<file path="config.mk">
export PLATFORM = ihp-sg13g2
export DESIGN_NAME = srv32_dbus_router
export DESIGN_NICKNAME = d
export VERILOG_FILES = /design/src/rtl/srv32_dbus_router.sv
export SDC_FILE = /design/constraint.sdc
export NUM_CORES = 1
export LEC_CHECK = 0
export BUFFER_PORTS_ARGS = -buffer_cell sg13g2_buf_1
export CORE_MARGIN = 24
export CORE_UTILIZATION = 26
export DETAILED_ROUTE_END_ITERATION = 7
export MAX_ROUTING_LAYER = Metal4
export PLACE_DENSITY = 0.83
export SYNTH_ARGS = -nofsm -noshare
export SYNTH_HDL_FRONTEND = slang
export SYNTH_SLANG_ARGS = --single-unit
</file>
<file path="constraint.sdc">
create_clock -name clk -period 1.5 [get_ports clk]
set_input_delay 0.45 -clock clk [delete_from_list [all_inputs] [get_ports clk]]
set_output_delay 0.45 -clock clk [all_outputs]
set_load 0.03 [all_outputs]
</file>
<file path="src/rtl/srv32_dbus_router.sv">
`default_nettype none
// ============================================================================
// srv32_dbus_router : address-decoded data-bus router, one master to NTGT targets
// Revision 1.0
// ============================================================================
module srv32_dbus_router #(
    parameter int unsigned       NTGT     = 2,
    parameter logic [4*NTGT-1:0] TGT_BASE = {4'h2, 4'h0},
    parameter int unsigned       DEF_TGT  = 0,
    parameter int unsigned       ECNT_W   = 8
) (
    input  logic                 clk,
    input  logic                 resetb,
    input  logic                 m_wready,
    output logic                 m_wvalid,
    input  logic [31:0]          m_waddr,
    input  logic [31:0]          m_wdata,
    input  logic [3:0]           m_wstrb,
    input  logic                 m_rready,
    output logic                 m_rvalid,
    input  logic [31:0]          m_raddr,
    output logic                 m_rresp,
    output logic [31:0]          m_rdata,
    output logic [NTGT-1:0]      s_wready,
    input  logic [NTGT-1:0]      s_wvalid,
    output logic [31:0]          s_waddr,
    output logic [31:0]          s_wdata,
    output logic [3:0]           s_wstrb,
    output logic [NTGT-1:0]      s_rready,
    input  logic [NTGT-1:0]      s_rvalid,
    output logic [31:0]          s_raddr,
    input  logic [NTGT-1:0]      s_rresp,
    input  logic [NTGT*32-1:0]   s_rdata,
    input  logic                 err_clr,
    output logic                 err_valid,
    output logic [31:0]          err_addr,
    output logic [ECNT_W-1:0]    err_cnt
);

    localparam int unsigned       SW      = $clog2(NTGT + 1);
    localparam logic [SW-1:0]     ERR     = SW'(NTGT);
    localparam logic [ECNT_W-1:0] CNT_MAX = {ECNT_W{1'b1}};
    localparam logic [ECNT_W+1:0] CNT_MAX_X = {2'b00, CNT_MAX};

    // Descending scan so the lowest matching index is the last one written.
    function automatic logic [SW-1:0] decode(input logic [31:0] addr);
        logic [SW-1:0] sel;
        sel = SW'(DEF_TGT);
        for (int i = int'(NTGT) - 1; i >= 0; i--) begin
            if (addr[31:28] == TGT_BASE[4*i +: 4]) sel = SW'(i);
        end
        return sel;
    endfunction

    logic [SW-1:0]     wsel, rsel;
    logic              werr, rerr;
    logic              rd_acc, werr_acc, rerr_acc, new_err;
    logic [1:0]        err_inc;
    logic [ECNT_W-1:0] cnt_base;
    logic [ECNT_W+1:0] cnt_sum;
    logic [31:0]       ret_data;
    logic              ret_resp;

    logic [SW-1:0]     rsel_q, rsel_d;
    logic              rpend_q, rpend_d;
    logic              err_valid_q, err_valid_d;
    logic [31:0]       err_addr_q, err_addr_d;
    logic [ECNT_W-1:0] err_cnt_q, err_cnt_d;

    assign wsel = decode(m_waddr);
    assign rsel = decode(m_raddr);
    assign werr = (wsel == ERR);
    assign rerr = (rsel == ERR);

    assign s_waddr = m_waddr;
    assign s_wdata = m_wdata;
    assign s_wstrb = m_wstrb;
    assign s_raddr = m_raddr;

    // Error-decoded requests are accepted immediately with no target request.
    always_comb begin
        s_wready = '0;
        s_rready = '0;
        m_wvalid = werr;
        m_rvalid = rerr;
        for (int i = 0; i < int'(NTGT); i++) begin
            if (wsel == SW'(i)) begin
                s_wready[i] = m_wready;
                m_wvalid    = s_wvalid[i];
            end
            if (rsel == SW'(i)) begin
                s_rready[i] = m_rready;
                m_rvalid    = s_rvalid[i];
            end
        end
    end

    always_comb begin
        ret_data = '0;
        ret_resp = 1'b0;
        for (int i = 0; i < int'(NTGT); i++) begin
            if (rsel_q == SW'(i)) begin
                ret_data = s_rdata[32*i +: 32];
                ret_resp = s_rresp[i];
            end
        end
    end

    assign m_rdata = ret_data;
    assign m_rresp = rpend_q ? ret_resp : 1'b1;

    assign rd_acc   = m_rready & m_rvalid;
    assign werr_acc = m_wready & werr;
    assign rerr_acc = m_rready & rerr;
    assign new_err  = werr_acc | rerr_acc;
    assign err_inc  = {1'b0, werr_acc} + {1'b0, rerr_acc};

    // A clear in the same cycle as a new error restarts the count from zero.
    always_comb begin
        rsel_d      = rd_acc ? rsel : rsel_q;
        rpend_d     = rd_acc;
        cnt_base    = err_clr ? '0 : err_cnt_q;
        cnt_sum     = {2'b00, cnt_base} + {{ECNT_W{1'b0}}, err_inc};
        err_cnt_d   = (cnt_sum > CNT_MAX_X) ? CNT_MAX : cnt_sum[ECNT_W-1:0];
        err_valid_d = (err_valid_q & ~err_clr) | new_err;
        err_addr_d  = err_addr_q;
        if (new_err && (!err_valid_q || err_clr)) begin
            err_addr_d = rerr_acc ? m_raddr : m_waddr;
        end
    end

    always_ff @(posedge clk or negedge resetb) begin
        if (!resetb) begin
            rsel_q      <= '0;
            rpend_q     <= 1'b0;
            err_valid_q <= 1'b0;
            err_addr_q  <= '0;
            err_cnt_q   <= '0;
        end else begin
            rsel_q      <= rsel_d;
            rpend_q     <= rpend_d;
            err_valid_q <= err_valid_d;
            err_addr_q  <= err_addr_d;
            err_cnt_q   <= err_cnt_d;
        end
    end

    assign err_valid = err_valid_q;
    assign err_addr  = err_addr_q;
    assign err_cnt   = err_cnt_q;

endmodule
`default_nettype wire
</file>
<file path="ihp-sg13g2_excerpts/config.mk">
# Some lines of ihp-sg13g2/config.mk
# The design's config.mk overrides what is set with ?=.
export DONT_USE_CELLS += \
sg13g2_lgcp_1 \
sg13g2_sighold \
sg13g2_slgcp_1 \
sg13g2_dfrbp_2
export CORE_MARGIN ?= 17.5
export PLACE_DENSITY ?= 0.65
export MIN_ROUTING_LAYER    ?= Metal2
export MAX_ROUTING_LAYER    ?= Metal5
</file>
<file path="ihp-sg13g2_excerpts/tech.lef">
# Some lines of ihp-sg13g2/lef/sg13g2_tech.lef
LAYER Metal1
  TYPE ROUTING ;
  DIRECTION HORIZONTAL ;
  PITCH 0.42 ;
  WIDTH 0.16 ;
END Metal1
LAYER Metal2
  TYPE ROUTING ;
  DIRECTION VERTICAL ;
  PITCH 0.48 ;
  WIDTH 0.20 ;
END Metal2
LAYER Metal3
  TYPE ROUTING ;
  DIRECTION HORIZONTAL ;
  PITCH 0.42 ;
  WIDTH 0.20 ;
END Metal3
LAYER Metal4
  TYPE ROUTING ;
  DIRECTION VERTICAL ;
  PITCH 0.48 ;
  WIDTH 0.20 ;
END Metal4
LAYER Metal5
  TYPE ROUTING ;
  DIRECTION HORIZONTAL ;
  PITCH 0.42 ;
  WIDTH 0.20 ;
END Metal5
# Some lines of ihp-sg13g2/lef/sg13g2_stdcell.lef
SITE CoreSite
  CLASS CORE ;
  SIZE 0.48 BY 3.78 ;
END CoreSite
</file>
<file path="ihp-sg13g2_excerpts/setRC.tcl">
# Some lines of ihp-sg13g2/setRC.tcl
# Resistance in kohm and capacitance in pF, per um of wire. Final timing uses extracted values instead.
set_layer_rc -layer Metal2 -resistance 2.53519E-03 -capacitance 1.69121E-04
set_layer_rc -layer Metal3 -resistance 1.54329E-03 -capacitance 1.82832E-04
set_layer_rc -layer Metal4 -resistance 6.31424E-04 -capacitance 1.66454E-04
set_layer_rc -layer Metal5 -resistance 6.84051E-04 -capacitance 8.57431E-05
set_wire_rc -signal -resistance 2.07259E-03 -capacitance 1.73072E-04
set_wire_rc -clock -resistance 2.48603E-03 -capacitance 1.44812E-04
</file>
<file path="ihp-sg13g2_excerpts/cells.lib">
/* An excerpt, not the whole library; the values are those that the flow read. Cells: for some kinds
   of gate, the type with the most instances after synthesis of run 1. It also covers part of the
   worst setup path after layout of run 1. Delay tables are given for some arcs of that path, cut to
   the rows and columns near its slews and loads. Of an arc's conditions, only those that set its
   delay on the path are kept. The other tables are samples, cut to their first index points.
   Everything else is left out. */
/* ihp-sg13g2/lib/sg13g2_stdcell_typ_1p20V_25C.lib */
library (sg13g2_stdcell_typ_1p20V_25C) {
  delay_model : table_lookup;
  capacitive_load_unit (1,pf);
  leakage_power_unit : "1pW";
  time_unit : "1ns";
  voltage_unit : "1V";
  nom_temperature : 25;
  nom_voltage : 1.2;
  operating_conditions (sg13g2_stdcell_typ_1p20V_25C) {
    process : 1;
    temperature : 25;
    voltage : 1.2;
  }
  power_lut_template (POWER_7x7ds1) {
    variable_1 : input_transition_time;
    variable_2 : total_output_net_capacitance;
  }
  lu_table_template (TIMING_DELAY_7x7ds1) {
    variable_1 : input_net_transition;
    variable_2 : total_output_net_capacitance;
  }
  cell (sg13g2_buf_1) {
    area : 7.2576;
    cell_leakage_power : 110.317;
    pin (X) {
      direction : "output";
      function : "A";
      max_capacitance : 0.3;
      internal_power () {
        related_pin : "A";
        rise_power (POWER_7x7ds1) {
          index_1 ("0.0186, 0.0966");
          index_2 ("0.001, 0.0234");
          values ( \
            "0.00571442, 0.00612442", \
            "0.00544305, 0.00577911" \
          );
        }
      }
    }
    pin (A) {
      direction : "input";
      capacitance : 0.00226339;
    }
  }
  cell (sg13g2_buf_16) {
    area : 45.36;
    pin (X) {
      direction : "output";
      function : "A";
      max_capacitance : 4.8;
      timing () {
        related_pin : "A";
        timing_sense : positive_unate;
        timing_type : combinational;
        cell_rise (TIMING_DELAY_7x7ds1) {
          index_1 ("0.0186, 0.0966, 0.174");
          index_2 ("0.001, 0.3744");
          values ( \
            "0.0559696, 0.129942", \
            "0.09361, 0.168776", \
            "0.118026, 0.195208" \
          );
        }
      }
    }
    pin (A) {
      direction : "input";
      capacitance : 0.0170499;
    }
  }
  cell (sg13g2_buf_8) {
    area : 23.5872;
    pin (X) {
      direction : "output";
      function : "A";
      max_capacitance : 2.4;
      timing () {
        related_pin : "A";
        timing_sense : positive_unate;
        timing_type : combinational;
        cell_fall (TIMING_DELAY_7x7ds1) {
          index_1 ("0.0186, 0.0966, 0.174");
          index_2 ("0.001, 0.1872");
          values ( \
            "0.0630408, 0.128584", \
            "0.100198, 0.166951", \
            "0.124937, 0.193854" \
          );
        }
      }
    }
    pin (A) {
      direction : "input";
      capacitance : 0.00856578;
    }
  }
  cell (sg13g2_inv_8) {
    area : 18.144;
    pin (Y) {
      direction : "output";
      function : "!(A)";
      max_capacitance : 2.4;
      timing () {
        related_pin : "A";
        timing_sense : negative_unate;
        timing_type : combinational;
        cell_fall (TIMING_DELAY_7x7ds1) {
          index_1 ("0.0186, 0.0966");
          index_2 ("0.001, 0.1872");
          values ( \
            "0.0159371, 0.0723144", \
            "0.0310848, 0.117886" \
          );
        }
      }
    }
    pin (A) {
      direction : "input";
      capacitance : 0.0224507;
    }
  }
  cell (sg13g2_mux2_1) {
    area : 18.144;
    cell_leakage_power : 246.339;
    pin (X) {
      direction : "output";
      function : "(!S*A0)+(S*A1)";
      max_capacitance : 0.3;
      timing () {
        related_pin : "S";
        timing_sense : negative_unate;
        timing_type : combinational;
        when : "(A0 * !A1)";
        cell_fall (TIMING_DELAY_7x7ds1) {
          index_1 ("0.174, 0.3294");
          index_2 ("0.001, 0.0234, 0.039");
          values ( \
            "0.193266, 0.259153, 0.295551", \
            "0.223782, 0.289763, 0.326061" \
          );
        }
      }
      internal_power () {
        related_pin : "S";
        rise_power (POWER_7x7ds1) {
          index_1 ("0.0186, 0.0966, 0.174");
          index_2 ("0.001, 0.0234, 0.039");
          values ( \
            "0.00907677, 0.00945737, 0.00948487", \
            "0.00898543, 0.00934673, 0.00940513", \
            "0.00895423, 0.00924473, 0.00930633" \
          );
        }
      }
    }
    pin (A0) {
      direction : "input";
      capacitance : 0.00278055;
    }
    pin (A1) {
      direction : "input";
      capacitance : 0.00288461;
    }
    pin (S) {
      direction : "input";
      capacitance : 0.00505031;
    }
  }
  cell (sg13g2_nor2b_1) {
    area : 9.072;
    cell_leakage_power : 130.258;
    pin (Y) {
      direction : "output";
      function : "!(A+!B_N)";
      max_capacitance : 0.3;
    }
    pin (A) {
      direction : "input";
      capacitance : 0.00292348;
    }
    pin (B_N) {
      direction : "input";
      capacitance : 0.00226593;
    }
  }
  cell (sg13g2_nor4_2) {
    area : 21.7728;
    pin (Y) {
      direction : "output";
      function : "!(A+B+C+D)";
      max_capacitance : 0.6;
      timing () {
        related_pin : "A";
        timing_sense : negative_unate;
        timing_type : combinational;
        cell_rise (TIMING_DELAY_7x7ds1) {
          index_1 ("0.0186, 0.0966");
          index_2 ("0.001, 0.0468, 0.078");
          values ( \
            "0.111204, 0.386114, 0.570494", \
            "0.13666, 0.41212, 0.597162" \
          );
        }
      }
    }
    pin (A) {
      direction : "input";
      capacitance : 0.00575888;
    }
    pin (B) {
      direction : "input";
      capacitance : 0.00571716;
    }
    pin (C) {
      direction : "input";
      capacitance : 0.00567206;
    }
    pin (D) {
      direction : "input";
      capacitance : 0.00553397;
    }
  }
}
</file>
# Word-level counts from Yosys, hierarchy flattened
# Index checks and enable logic that the tools add are counted.
[word_totals] reg_bits=44 input_bits=175 out_inout_bits=180 elab_cells=50
[op_classes] addsub=2 order_cmp=1 eq_ne=7 muxes=20 bitwise=7 n_reduce_logical=8
[ops] cell="$mux W32" n=3
[ops] cell="$mux W8" n=2
[ops] cell="$mux W1" n=14
[ops] cell="$add A8 B2 Y9" n=1
[ops] cell="$gt A9 B8 Y1 const B" n=1
[ops] cell="$eq A4 B2 Y1 const B" n=2
[ops] cell="$logic_not A4 Y1" n=2
[ops] cell="$eq A2 B1 Y1 const B" n=3
[ops] cell="$logic_not A2 Y1" n=3
[ops] cell="$and A1 B1 Y1" n=4
[ops] cell="$eq A2 B2 Y1 const B" n=2
[ops] cell="$add A1 B1 Y2" n=1
[ops] cell="$mux W2" n=1
[ops] cell="$or A1 B1 Y1" n=2
[ops] cell="$logic_and A1 B1 Y1" n=1
[ops] cell="$logic_not A1 Y1" n=1
[ops] cell="$logic_or A1 B1 Y1" n=1
[ops] cell="$not A1 Y1" n=1

# Depth between registers and ports, before layout
# Gate-level depths: netlist of run 1.
[depth] depth_word=9 depth_mapped=4 depth_no_buf=3

# Least setup slack after synthesis of run 1
# No wires, ideal clock.
[synth_timing] path_type="input -> output" startpoint="input m_raddr[29]" endpoint="output m_rvalid" arrival_ns=0.945 t_required_ns=1.050 setup_slack_ns=0.105 stages=3 path_buffers=0 cell_sequence="inv_2 -> nor4_2 -> mux2_1"
[synth_between] elab_chain_len=6 word_cells_on_any_way=9 classes_between="3 x eq/ne; 4 x mux; 2 x reduce/logical"
[synth_lines] element="start, declared" line_no="21" text="input logic [31:0] m_raddr,"
[synth_lines] element="$eq A4 B2 Y1" line_no="50" text="if (addr[31:28] == TGT_BASE[4*i +: 4]) sel = SW'(i);"
[synth_lines] element="$mux W1" line_no="50"
[synth_lines] element="$mux W2 (*)" line_no="50"
[synth_lines] element="$eq A2 B2 Y1 or $logic_not A2 Y1 (tied branches)" line_no="73, 91"
[synth_lines] element="$mux W1" line_no="91" text="if (rsel == SW'(i)) begin"
[synth_lines] element="$mux W1 (*)" line_no="91"
[synth_lines] element="end, declared" line_no="20" text="output logic m_rvalid,"
# Mark *: on every way between the ends. The rest lies on a longest branch, timed or not.

# Worst setup path after layout of run 1
# Ends and elaborated chain as after synthesis.

# Use of the excerpt's cells after synthesis of run 1
[synth_cells_by_type] cell_type="buf_1" n=133 area_um2=965.3
[synth_cells_by_type] cell_type="mux2_1" n=35 area_um2=635.0
[synth_cells_by_type] cell_type="nor2b_1" n=12 area_um2=108.9
[synth_cells_by_type] cell_type="buf_8" n=3 area_um2=70.8
[synth_cells_by_type] cell_type="nor4_2" n=2 area_um2=43.5
[synth_cells_by_type] cell_type="other types (11)" n=24 area_um2=656.8
[synth_cells_by_type] cell_type="all cells" n=209 area_um2=2480.3

# Slew, load and delay along the final worst setup path of run 1
# With extracted wires. A load is pins plus wire; the timer also models wire resistance, so a delay can differ from the table's value at that load.
[layout_launch] path_type="input -> output" input_arrival_ns=0.4500
[layout_path_arcs] cell_type="buf_16" pins="A -> X" edge_in_out="rise -> rise" wire_delay_in_ns=0.0005 in_slew_ns=0.0009 output_load_pF=0.0284 cell_delay_ns=0.0528
[layout_path_arcs] cell_type="inv_8" pins="A -> Y" edge_in_out="rise -> fall" wire_delay_in_ns=0.0003 in_slew_ns=0.0200 output_load_pF=0.0075 cell_delay_ns=0.0182
[layout_path_arcs] cell_type="nor4_2" pins="A -> Y" edge_in_out="fall -> rise" wire_delay_in_ns=0.0001 in_slew_ns=0.0098 output_load_pF=0.0152 cell_delay_ns=0.1934
[layout_path_arcs] cell_type="mux2_1" pins="S -> X" edge_in_out="rise -> fall" wire_delay_in_ns=0.0002 in_slew_ns=0.1819 output_load_pF=0.0100 cell_delay_ns=0.2213
[layout_path_arcs] cell_type="buf_8" pins="A -> X" edge_in_out="fall -> fall" wire_delay_in_ns=0.0001 in_slew_ns=0.0538 output_load_pF=0.0360 cell_delay_ns=0.0920
[layout_path_end] arrival_ns=1.0296 t_required_ns=1.0500 setup_slack_ns=0.0204

==> metrics.yaml, run 1 <==
status: "finished clean"
startpoint: "m_raddr[29]"
max_slew.worst_pin.slew_ns: 0.1819
rows: 25
crit_end: "m_rvalid"
drtAntennaViolNets: 0
start_util_pct: 26.94
use_metal2_pct: 12.43
hold_viol: 0
p_sw_uw: 279.2
r2r_start: "rsel_q[0]"
hold_ws_ns: 0.2759
post-cts-setup-buffers: 0
drt_first_pass_iters: 4
via_per_inst: 4.910
hold_class: "register to register"
cts_tree: "built"
setup_viol: 0
drv_fanout: 0
die_x_um: 145.7
powerDensity_nw_per_um2: 306.6
postPlaceCellArea_sq_um: 2732
drive_above_1_share_pct: 7.059
critPathCaptureType: "primary output"
clkLatencyLatePin_ns: 0.17
core_sq_um: 9208
pwr-share-seq_pct: 45.8
max_slew_margin_pct: 92.75
drv_slew: 0
rsz0062_at_grt: "true"
cp.arrival_ns: 1.03
p_sw_share_pct: 31.74
wl_per_cell_um: 42.98
syn_area_sq_um: 2480
leakage_uw: 0.4074
die_area_sq_um: 21220
dp_hpwl_um: 10180
p_int_uw: 600.0
worstRegToRegCells: 3
grtUsagemetal3_pct: 12.92
cap_violations: 0
r2r-end: "rsel_q[0]"
cts-root-buf: "buf_4"
die_h_um: 145.7
grt_max_degree: 9
vias: 1252
grt_usage_pct: 8.935
drt-total-wl_um: 10960
ys_types: 16
gr-usage-metal4_pct: 0.2567
post-route-period-util_pct: 98.64
crit_type: "input port to primary output"
pwr-share-clk_pct: 15.9
crit_required_ns: 1.05
finalCriticalPeriod_ns: 1.480
grt_pass1_vias: 1412
start_kind: "input port"
numCtsBuffers: 3
tapCellCount: 0
cts_hold_buffers: 0
ys.warnings.count: 1
final_cell_area_sq_um: 2869
irDropWorstVdd_uv: 1426
fmax_mhz: 675.9
syn-mean-instance-area_sq_um: 11.87
finClkSkew_ns: 0
ys_seq_elements: 11
cts_sinks: 11
pwr-share-comb_pct: 38.3
ys_seq_area_share_pct: 21.73
drc_errors: 0
grt_busiest_layer: "Metal3"
drt_iter0_markers: 76
cts.clk_slew.worst_paths_ns: 0.04
clock_path_buffers: 2
antenna_found_initial: 0
critPathMaxFanout: 3
synth_cells: 209
diodes: 0
place_congestion: 0.8144
syn_to_final_growth_pct: 15.65
io_buffer_count: 138
io_pins: 355
grt_pass1_wl_um: 14030
h-tree-depth: 1
grt_remaining_overflow: 0
min_path_cells: 1
setup-tns-final_ns: 0
nNetsFinal: 431
ff2ff_setup_slack_ns: 0.74
[what timing repair did]
| action | CTS | global route |
|---|---|---|
| endpoints found under the setup margin | 27 | 4 |
| resized for setup | 5 | 12 |
| pin swaps | 1 | 1 |
[critical path, stage by stage]
cell and delay (ns):
buf_16 0.05, inv_8 0.02, nor4_2 0.19, mux2_1 0.22, buf_8 0.09
[stage by stage]
stage	setup WS [ns]	cells	utilization, %	power [uW]
after floorplan	0.1052	240	-	815.3
after global placement	0.01411	251	29.67	723.1
after detailed placement	-0.03494	251	29.67	730.0
after CTS	0.001593	255	30.34	870.0
after global routing	-0.01495	255	31.15	919.5
final	0.02041	255	31.15	879.6
[synth_stat cells (all sizes together)]
master	count	area share, %
buf	137	42
mux2	35	26
nor2b	12	4.4
dfrbpq	11	22
and2	4	1.5
inv	2	0.51
nor4	2	1.8
a21o	1	0.51
nand2	1	0.29
nand2b	1	0.37
nand3	1	0.37
or2	1	0.37
tielo	1	0.29
[layout make-up]
type,count,area [sq um]
Fill cell,633,6340
Timing Repair Buffer,148,1149
Multi-Input combinational cell,58,874.5
Sequential cell,11,540.7
Tie cell,32,232.2
Clock buffer,3,43.55
Inverter,2,23.59
Clock inverter,1,5.443
[power by group through the flow]
| stage | combinational, uW | clock, uW | sequential [uW] |
|---|---|---|---|
| 5_1_grt | 361 | 156 | 403 |
| 3_3_place_gp | 315 | 0 | 408 |
| 3_5_place_dp | 322 | 0 | 408 |
| 6_report | 337 | 140 | 403 |
| 2_1_floorplan | 411 | 0 | 405 |
| 4_1_cts | 325 | 142 | 403 |
[cell usage in the layout (no fill, tap or decap)]
cell type | synthesis | routed
dfrbpq_2 | 0 | 1
nand3_1 | 1 | 1
a21o_1 | 1 | 1
buf_2 | 0 | 7
inv_1 | 1 | 2
nand2b_1 | 1 | 1
nor4_2 | 2 | 2
nor2b_2 | 0 | 1
nand2_1 | 1 | 1
buf_8 | 3 | 1
tielo | 1 | 32
inv_8 | 0 | 1
nor2b_1 | 12 | 11
and2_1 | 4 | 4
or2_1 | 1 | 1
dfrbpq_1 | 11 | 10
buf_16 | 0 | 1
buf_4 | 1 | 4
buf_1 | 133 | 138
mux2_1 | 35 | 35
[sequential cells by signal, summed over array words and instances, names as in the netlist]
signal and cells:
err_cnt 8, rpend_q 1, err_valid 1, rsel_q 1
[per-layer routing]
metal | vias to the layer above | routed length (um)
Metal1 | 601 | -
Metal3 | 30 | 6077
Metal4 | 0 | 118
Metal2 | 621 | 4764
Metal5 | - | 0
[kinds of logic (layout without fill, tap and decap cells)]
family	Yosys count	in the layout	share of synthesized area (%)
and+or+nand+nor	22	22	8.998
AOI/OAI and AO/OA	1	1	0.5121
muxes	35	35	25.60
buffers and inverters	139	154	42.87
DFF	11	11	21.73
other	1	32	0.2926
[worst min-delay path by stage]
stage | start | endpoint | slack (ns)
global route | err_cnt[7] | err_cnt[7] | 0.29
finish | err_cnt[3] | err_cnt[3] | 0.28
detailed placement | err_cnt[7] | err_cnt[7] | 0.27
floorplan | err_cnt[0] | err_cnt[0] | 0.35
global placement | err_cnt[0] | err_cnt[0] | 0.26
CTS | err_cnt[7] | err_cnt[7] | 0.28
No activity file was read; power rests on OpenSTA's default activity.
==> inputs of run 2 (changes only) <==
--- a/config.mk
+++ b/config.mk
@@ -5,12 +5,14 @@
 export SDC_FILE = /design/constraint.sdc
 export NUM_CORES = 1
 export LEC_CHECK = 0
+export ABC_AREA = 1
 export BUFFER_PORTS_ARGS = -buffer_cell sg13g2_buf_1
+export CAP_MARGIN = 20
 export CORE_MARGIN = 24
 export CORE_UTILIZATION = 26
 export DETAILED_ROUTE_END_ITERATION = 7
 export MAX_ROUTING_LAYER = Metal4
-export PLACE_DENSITY = 0.83
+export PLACE_DENSITY = 0.82
 export SYNTH_ARGS = -nofsm -noshare
 export SYNTH_HDL_FRONTEND = slang
 export SYNTH_SLANG_ARGS = --single-unit
==> run 2 against run 1 <==
Synthesized area increased by 0.44%. Hold slack got worse by 0.0020 ns. Clock skew unchanged. Cell count increased by 2.4%. Non-clock buffer count decreased by 1. Combinational power decreased by 8.0%. Die area increased by 0.30%. Total power decreased by 4.5%. Via count decreased by 1.4%. Critical endpoint is now m_wvalid. Highest routed layer unchanged.
==> metrics.yaml, run 2 <==
ff2ff_setup_slack_ns: 0.91  # was 0.74 ns
synth_top_cell_by_area: "buf_1"  # unchanged
setup-tns-final_ns: 0  # unchanged
metal2_length_um: 4467  # was 4764 um
ys_types: 17  # was 16
drive_above_1_share_pct: 4.981  # was 7.059%
dp_hpwl_um: 9277  # was 10180 um
drt_iter0_markers: 40  # was 76
clkLatencyLatePin_ns: 0.16  # was 0.17 ns
die_area_sq_um: 21280  # was 21220 sq um
dr_wl_metal4_um: 162  # was 118 um
cts_tree: "built"  # unchanged
cts_hold_buffers: 0  # unchanged
drt-total-wl_um: 9830  # was 10960 um
grt_remaining_overflow: 0  # unchanged
die_h_um: 145.9  # was 145.7 um
start_kind: "input port"  # unchanged
core_sq_um: 9208  # unchanged
grt_usage_pct: 8.199  # was 8.935%
syn_area_sq_um: 2491  # was 2480 sq um
startpoint: "m_waddr[30]"  # was m_raddr[29]
crit_type: "input port to primary output"  # unchanged
ys_seq_area_share_pct: 21.63  # was 21.73%
synth_ff_type: "dfrbpq_1"  # unchanged
ys_seq_elements: 11  # unchanged
pre_cts_ws_ns: 0.02916  # was -0.03494 ns
hold_viol: 0  # unchanged
via_per_inst: 4.732  # was 4.910
worstRegToRegCells: 3  # unchanged
status: "finished clean"  # unchanged
finalCriticalPeriod_ns: 1.433  # was 1.480 ns
cp.arrival_ns: 0.98  # was 1.03 ns
place_congestion: 0.7747  # was 0.8144
synth.area.top_cells: "buf_1, mux2_1, dfrbpq_1, buf_8, nor2b_1"  # was buf_1, mux2_1, dfrbpq_1, nor2b_1, buf_8
ys_top_cells_by_count: "buf_1, mux2_1, dfrbpq_1, nor2b_1"  # was buf_1, mux2_1, nor2b_1, dfrbpq_1, and2_1
slowest_stage: "mux2_1"  # unchanged
io_buffer_count: 138  # unchanged
drt_first_pass_iters: 4  # unchanged
rows: 25  # unchanged
syn-mean-instance-area_sq_um: 11.53  # was 11.87 sq um
setup_viol: 0  # unchanged
start_util_pct: 27.05  # was 26.94%
io_pins: 355  # unchanged
crit_end: "m_wvalid"  # was m_rvalid
rsz0062_at_grt: "false"  # was true
cap_violations: 0  # unchanged
fill_cells: 638  # was 633
antenna_found_initial: 0  # unchanged
clock_path_buffers: 2  # unchanged
critPathMaxFanout: 2  # was 3
irDropWorstVdd_uv: 3210  # was 1426 uV
critPathCaptureType: "primary output"  # unchanged
drtAntennaViolNets: 0  # unchanged
max_slew_margin_pct: 93.11  # was 92.75%
final_cell_area_sq_um: 2781  # was 2869 sq um
max_slew.worst_pin.slew_ns: 0.1726  # was 0.1819 ns
r2r_start: "rsel_q[0]"  # unchanged
die_x_um: 145.9  # was 145.7 um
post-route-period-util_pct: 95.51  # was 98.64%
slowest_delay_ns: 0.16  # was 0.22 ns
drv_slew: 0  # unchanged
largest_register_ffs: 8  # unchanged
route.metal3.wl_um: 5200  # was 6077 um
powerDensity_nw_per_um2: 302.0  # was 306.6 nW/um^2
grt_pass1_wl_um: 13150  # was 14030 um
r2r-end: "rsel_q[0]"  # unchanged
tapCellCount: 0  # unchanged
finalWorstSetupSlack_ns: 0.06736  # was 0.02041 ns
cts-root-buf: "buf_4"  # unchanged
numCtsBuffers: 3  # unchanged
leakage_uw: 0.4106  # was 0.4074 uW
final_cell_mix: "buf_1, mux2_1, tielo, nor2b_1, dfrbpq_1"  # unchanged
postPlaceCellArea_sq_um: 2725  # was 2732 sq um
cts_sinks: 11  # unchanged
grt_pass1_vias: 1460  # was 1412
h-tree-depth: 1  # unchanged
hold_class: "register to register"  # unchanged
drv_fanout: 0  # unchanged
grt_max_degree: 9  # unchanged
drc_errors: 0  # unchanged
synth.top_cell.area_share_pct: 38.75  # was 38.92%
worstPathCellList: "buf_1, nor2_1, nand3b_1, mux2_1, buf_2"  # was buf_16, inv_8, nor4_2, mux2_1, buf_8
nNetsFinal: 437  # was 431
synth_most_common_cell: "buf_1"  # unchanged
synth_cells: 216  # was 209
ys.warnings.count: 1  # unchanged
wl_per_cell_um: 37.66  # was 42.98 um
syn_to_final_growth_pct: 11.65  # was 15.65%
final_common_cell: "buf_1"  # unchanged
finClkSkew_ns: 0  # unchanged
crit_required_ns: 1.05  # about the same
fmax_mhz: 698.0  # was 675.9 MHz
cts.clk_slew.worst_paths_ns: 0.04  # about the same
vias: 1235  # was 1252
diodes: 0  # unchanged
-- run 2: cell count changes in the layout (fill, tap and decap cells not counted), sizes merged, moves of 2 or more --
cell   before  now
nor2        0    4
nor2b      12   10
nand3       1    3
and2        4    1
nor4        2    0
inv         3    7
nand2       1    7
mux2       35   33
-- run 2: how the worst min path moves through the flow --
stage                     slack (ns)       start  cells past startpoint    endpoint
final                           0.27  err_cnt[5]                      1  err_cnt[5]
after global routing            0.29  err_cnt[4]                      1  err_cnt[4]
after CTS                       0.28   err_valid                      1   err_valid
after detailed placement        0.27   err_valid                      1   err_valid
after global placement          0.26   err_valid                      1   err_valid
after floorplan                 0.35  err_cnt[0]                      1  err_cnt[0]
-- run 2: critical path: cells and delay by family --
kind                   cells  cell delay, ns
buffers and inverters      2            0.18
AND/OR/NAND/NOR            2            0.18
multiplexers               1            0.16
-- run 2: metal layers --
metal,GRT usage [%],up-vias,share of wire (%)
Metal3,11.49,30,53
Metal5,-,-,0
Metal2,11.66,593,45
Metal1,-,612,-
Metal4,0.4492,0,1.6
-- run 2: per-stage QoR --
stage          power [uW]  cells  hold slack [ns]  util [%]
2_1_floorplan       798.3    247           0.3544         -
4_1_cts             843.6    261           0.2784     30.15
6_report            840.1    261           0.2739     30.21
3_5_place_dp        715.1    257           0.2667     29.60
5_1_grt             878.9    261           0.2856     30.21
3_3_place_gp        710.3    257           0.2643     29.60
-- run 2: kinds of logic after synthesis --
kind of cell	after synthesis	share of synthesized area, %
buffers and inverters	143	43.92
other	1	0.2913
DFF	11	21.63
muxes	33	24.03
AOI/OAI and AO/OA	1	0.3642
and+or+nand+nor	27	9.760
-- run 2: report_power, final --
group	switching (uW)	internal, uW	total [uW]
sequential	2.28	399	402
combinational	206	105	310
clock	52.5	75.2	128
total	260	579	840
-- run 2: area by class of cell --
type | instances | area (sq um) | share of cell area, %
inverters | 6 | 34.47 | 1.239
multi-input cells | 61 | 851.0 | 30.59
repair buffers | 147 | 1074 | 38.62
tie cells | 32 | 232.2 | 8.350
clock inverters | 1 | 5.443 | 0.1957
clock buffers | 3 | 43.55 | 1.566
flip-flops and latches | 11 | 540.7 | 19.44
-- run 2: timing repair --
action                     in CTS  in global routing
setup endpoints to repair      16                  3
setup buffers                   0                  0
resized for setup               1                  3
pin swaps                       0                  1
==> inputs of run 3 (changes only) <==
--- a/config.mk
+++ b/config.mk
@@ -12,7 +12,7 @@
 export CORE_UTILIZATION = 26
 export DETAILED_ROUTE_END_ITERATION = 7
 export MAX_ROUTING_LAYER = Metal4
-export PLACE_DENSITY = 0.82
+export PLACE_DENSITY = 0.79
 export SYNTH_ARGS = -nofsm -noshare
 export SYNTH_HDL_FRONTEND = slang
 export SYNTH_SLANG_ARGS = --single-unit
==> run 3 against run 2 <==
Clock power up 3%. Clock-buffer cell count unchanged. Total power increased by 0.22%. Final area is 0.98% higher. Sequential share of layout area down 0.25 points. Combinational power hardly changed. Setup slack got worse by 0.018 ns. Global-route usage shrank 0.052 points. Core utilization rose by 0.30 points. Hold slack better by 0.00082 ns. Highest routed layer unchanged.
==> metrics.yaml, run 3 (same netlist as run 2, synthesis figures left out) <==
status: "finished clean"  # unchanged
fill_cells: 632  # was 638
drtAntennaViolNets: 0  # unchanged
start_kind: "input port"  # unchanged
cts.clk_slew.worst_paths_ns: 0.04  # about the same
die_x_um: 145.9  # unchanged
dp_hpwl_um: 9236  # was 9277 um
critPathMaxFanout: 2  # unchanged
dr_wl_metal4_um: 96  # was 162 um
crit_type: "input port to primary output"  # unchanged
leakage_uw: 0.4093  # was 0.4106 uW
multi_input_area_sq_um: 858.2  # was 851.0 sq um
drv_slew: 0  # unchanged
setup_viol: 0  # unchanged
drc_errors: 0  # unchanged
grt_usage_pct: 8.147  # was 8.199%
setup-tns-final_ns: 0  # unchanged
rows: 25  # unchanged
metal2_length_um: 4606  # was 4467 um
clock_path_buffers: 2  # unchanged
numCtsBuffers: 3  # unchanged
die_area_sq_um: 21280  # unchanged
final_common_cell: "buf_1"  # unchanged
cts-root-buf: "buf_4"  # unchanged
post-route-period-util_pct: 96.70  # was 95.51%
grt_remaining_overflow: 0  # unchanged
diodes: 0  # unchanged
finClkSkew_ns: 0  # unchanged
final_cell_mix: "buf_1, mux2_1, tielo, dfrbpq_1, nor2b_1"  # was buf_1, mux2_1, tielo, nor2b_1, dfrbpq_1
route.metal3.wl_um: 5171  # was 5200 um
hold_class: "register to register"  # unchanged
drive_above_1_share_pct: 6.107  # was 4.981%
max_slew.worst_pin.slew_ns: 0.2054  # was 0.1726 ns
syn_to_final_growth_pct: 12.75  # was 11.65%
pwr-share-seq_pct: 47.5  # was 47.8%
max_slew_margin_pct: 91.81  # was 93.11%
core_sq_um: 9208  # unchanged
die_h_um: 145.9  # unchanged
clkLatencyLatePin_ns: 0.16  # about the same
powerDensity_nw_per_um2: 299.8  # was 302.0 nW/um^2
largest_register_ffs: 8  # unchanged
hold_viol: 0  # unchanged
h-tree-depth: 1  # unchanged
fmax_mhz: 689.4  # was 698.0 MHz
cts_hold_buffers: 0  # unchanged
wl_per_cell_um: 37.69  # was 37.66 um
irDropWorstVdd_uv: 1738  # was 3210 uV
p_int_uw: 581.4  # was 579.4 uW
finalCriticalPeriod_ns: 1.450  # was 1.433 ns
final_cell_area_sq_um: 2809  # was 2781 sq um
p_sw_uw: 260.2  # was 260.3 uW
drt_first_pass_iters: 4  # unchanged
io_buffer_count: 138  # unchanged
tapCellCount: 0  # unchanged
via_per_inst: 4.763  # was 4.732
drt_iter0_markers: 50  # was 40
cp.arrival_ns: 1.00  # was 0.98 ns
place_congestion: 0.7935  # was 0.7747
grt_pass1_wl_um: 13130  # was 13150 um
instances_no_fill: 262  # was 261
postPlaceCellArea_sq_um: 2740  # was 2725 sq um
vias: 1248  # was 1235
ff2ff_setup_slack_ns: 0.82  # was 0.91 ns
post-cts-setup-buffers: 0  # unchanged
start_util_pct: 27.05  # unchanged
cts_tree: "built"  # unchanged
pwr-share-comb_pct: 36.9  # about the same
crit_required_ns: 1.05  # about the same
nNetsFinal: 438  # was 437
antenna_found_initial: 0  # unchanged
dp.cells: 258  # was 257
pwr-share-clk_pct: 15.7  # was 15.2%
grt_pass1_vias: 1482  # was 1460
drv_fanout: 0  # unchanged
critPathCaptureType: "primary output"  # unchanged
cts_sinks: 11  # unchanged
drt-total-wl_um: 9874  # was 9830 um
io_pins: 355  # unchanged
seq_area_sq_um: 538.9  # was 540.7 sq um
cap_violations: 0  # unchanged
p_sw_share_pct: 30.90  # was 30.99%
hold_ws_ns: 0.2747  # was 0.2739 ns
grt_max_degree: 9  # unchanged
run 3: changes by cell type in the layout (fill, tap and decap cells not counted), sizes merged:
cell and delta:
buf +1
run 3: final timing paths:
| check | from | end | depth (start not counted) |
|---|---|---|---|
| max | m_waddr[30] | m_wvalid | 5 |
| min | err_cnt[3] | err_cnt[3] | 1 |
| max reg2reg | rsel_q[0] | rsel_q[0] | 4 |
| min reg2reg | err_cnt[3] | err_cnt[3] | 1 |
| max in group asynchronous | resetb | rpend_q | 2 |
| min in group asynchronous | resetb | err_cnt[7] | 1 |
run 3: timing repair:
action,CTS,global route
hold endpoints to repair,0,0
resized for setup,0,7
setup endpoints to repair,0,11
run 3: area by class of cell:
cell class	instances	share of cell area, %
clock inverter	1	0.1938
clock buffer	3	1.550
sequential	11	19.19
timing repair buffer	148	39.02
tie	32	8.269
multi-input combinational	61	30.56
inverter	6	1.227
run 3: critical path, stage by stage:
cell	delay [ns]
buf_1	0.06
nor2_2	0.05
nand3b_1	0.12
mux2_1	0.16
buf_1	0.15
run 3: power by group through the flow:
| stage | clock, uW | combinational, uW | sequential (uW) |
|---|---|---|---|
| after global placement | 0 | 301 | 404 |
| after floorplan | 0 | 394 | 404 |
| after global routing | 145 | 336 | 400 |
| after detailed placement | 0 | 306 | 404 |
| final | 132 | 310 | 400 |
| after CTS | 134 | 307 | 400 |
run 3: through the flow:
| stage | power (uW) | setup WS (ns) | utilization, % |
|---|---|---|---|
| floorplan | 798.3 | 0.1812 | - |
| global placement | 705.6 | 0.04091 | 29.75 |
| detailed placement | 710.6 | 0.02123 | 29.75 |
| CTS | 841.2 | 0.01077 | 30.29 |
| global route | 880.7 | -0.0003315 | 30.50 |
| finish | 842.0 | 0.04956 | 30.50 |
run 3: metal layers:
layer / vias up / share of wire (%) / track usage [%]
Metal5: - / 0 / -
Metal1: 615 / - / -
Metal2: 606 / 47 / 11.81
Metal4: 0 / 0.97 / 0.3209
Metal3: 27 / 52 / 11.34
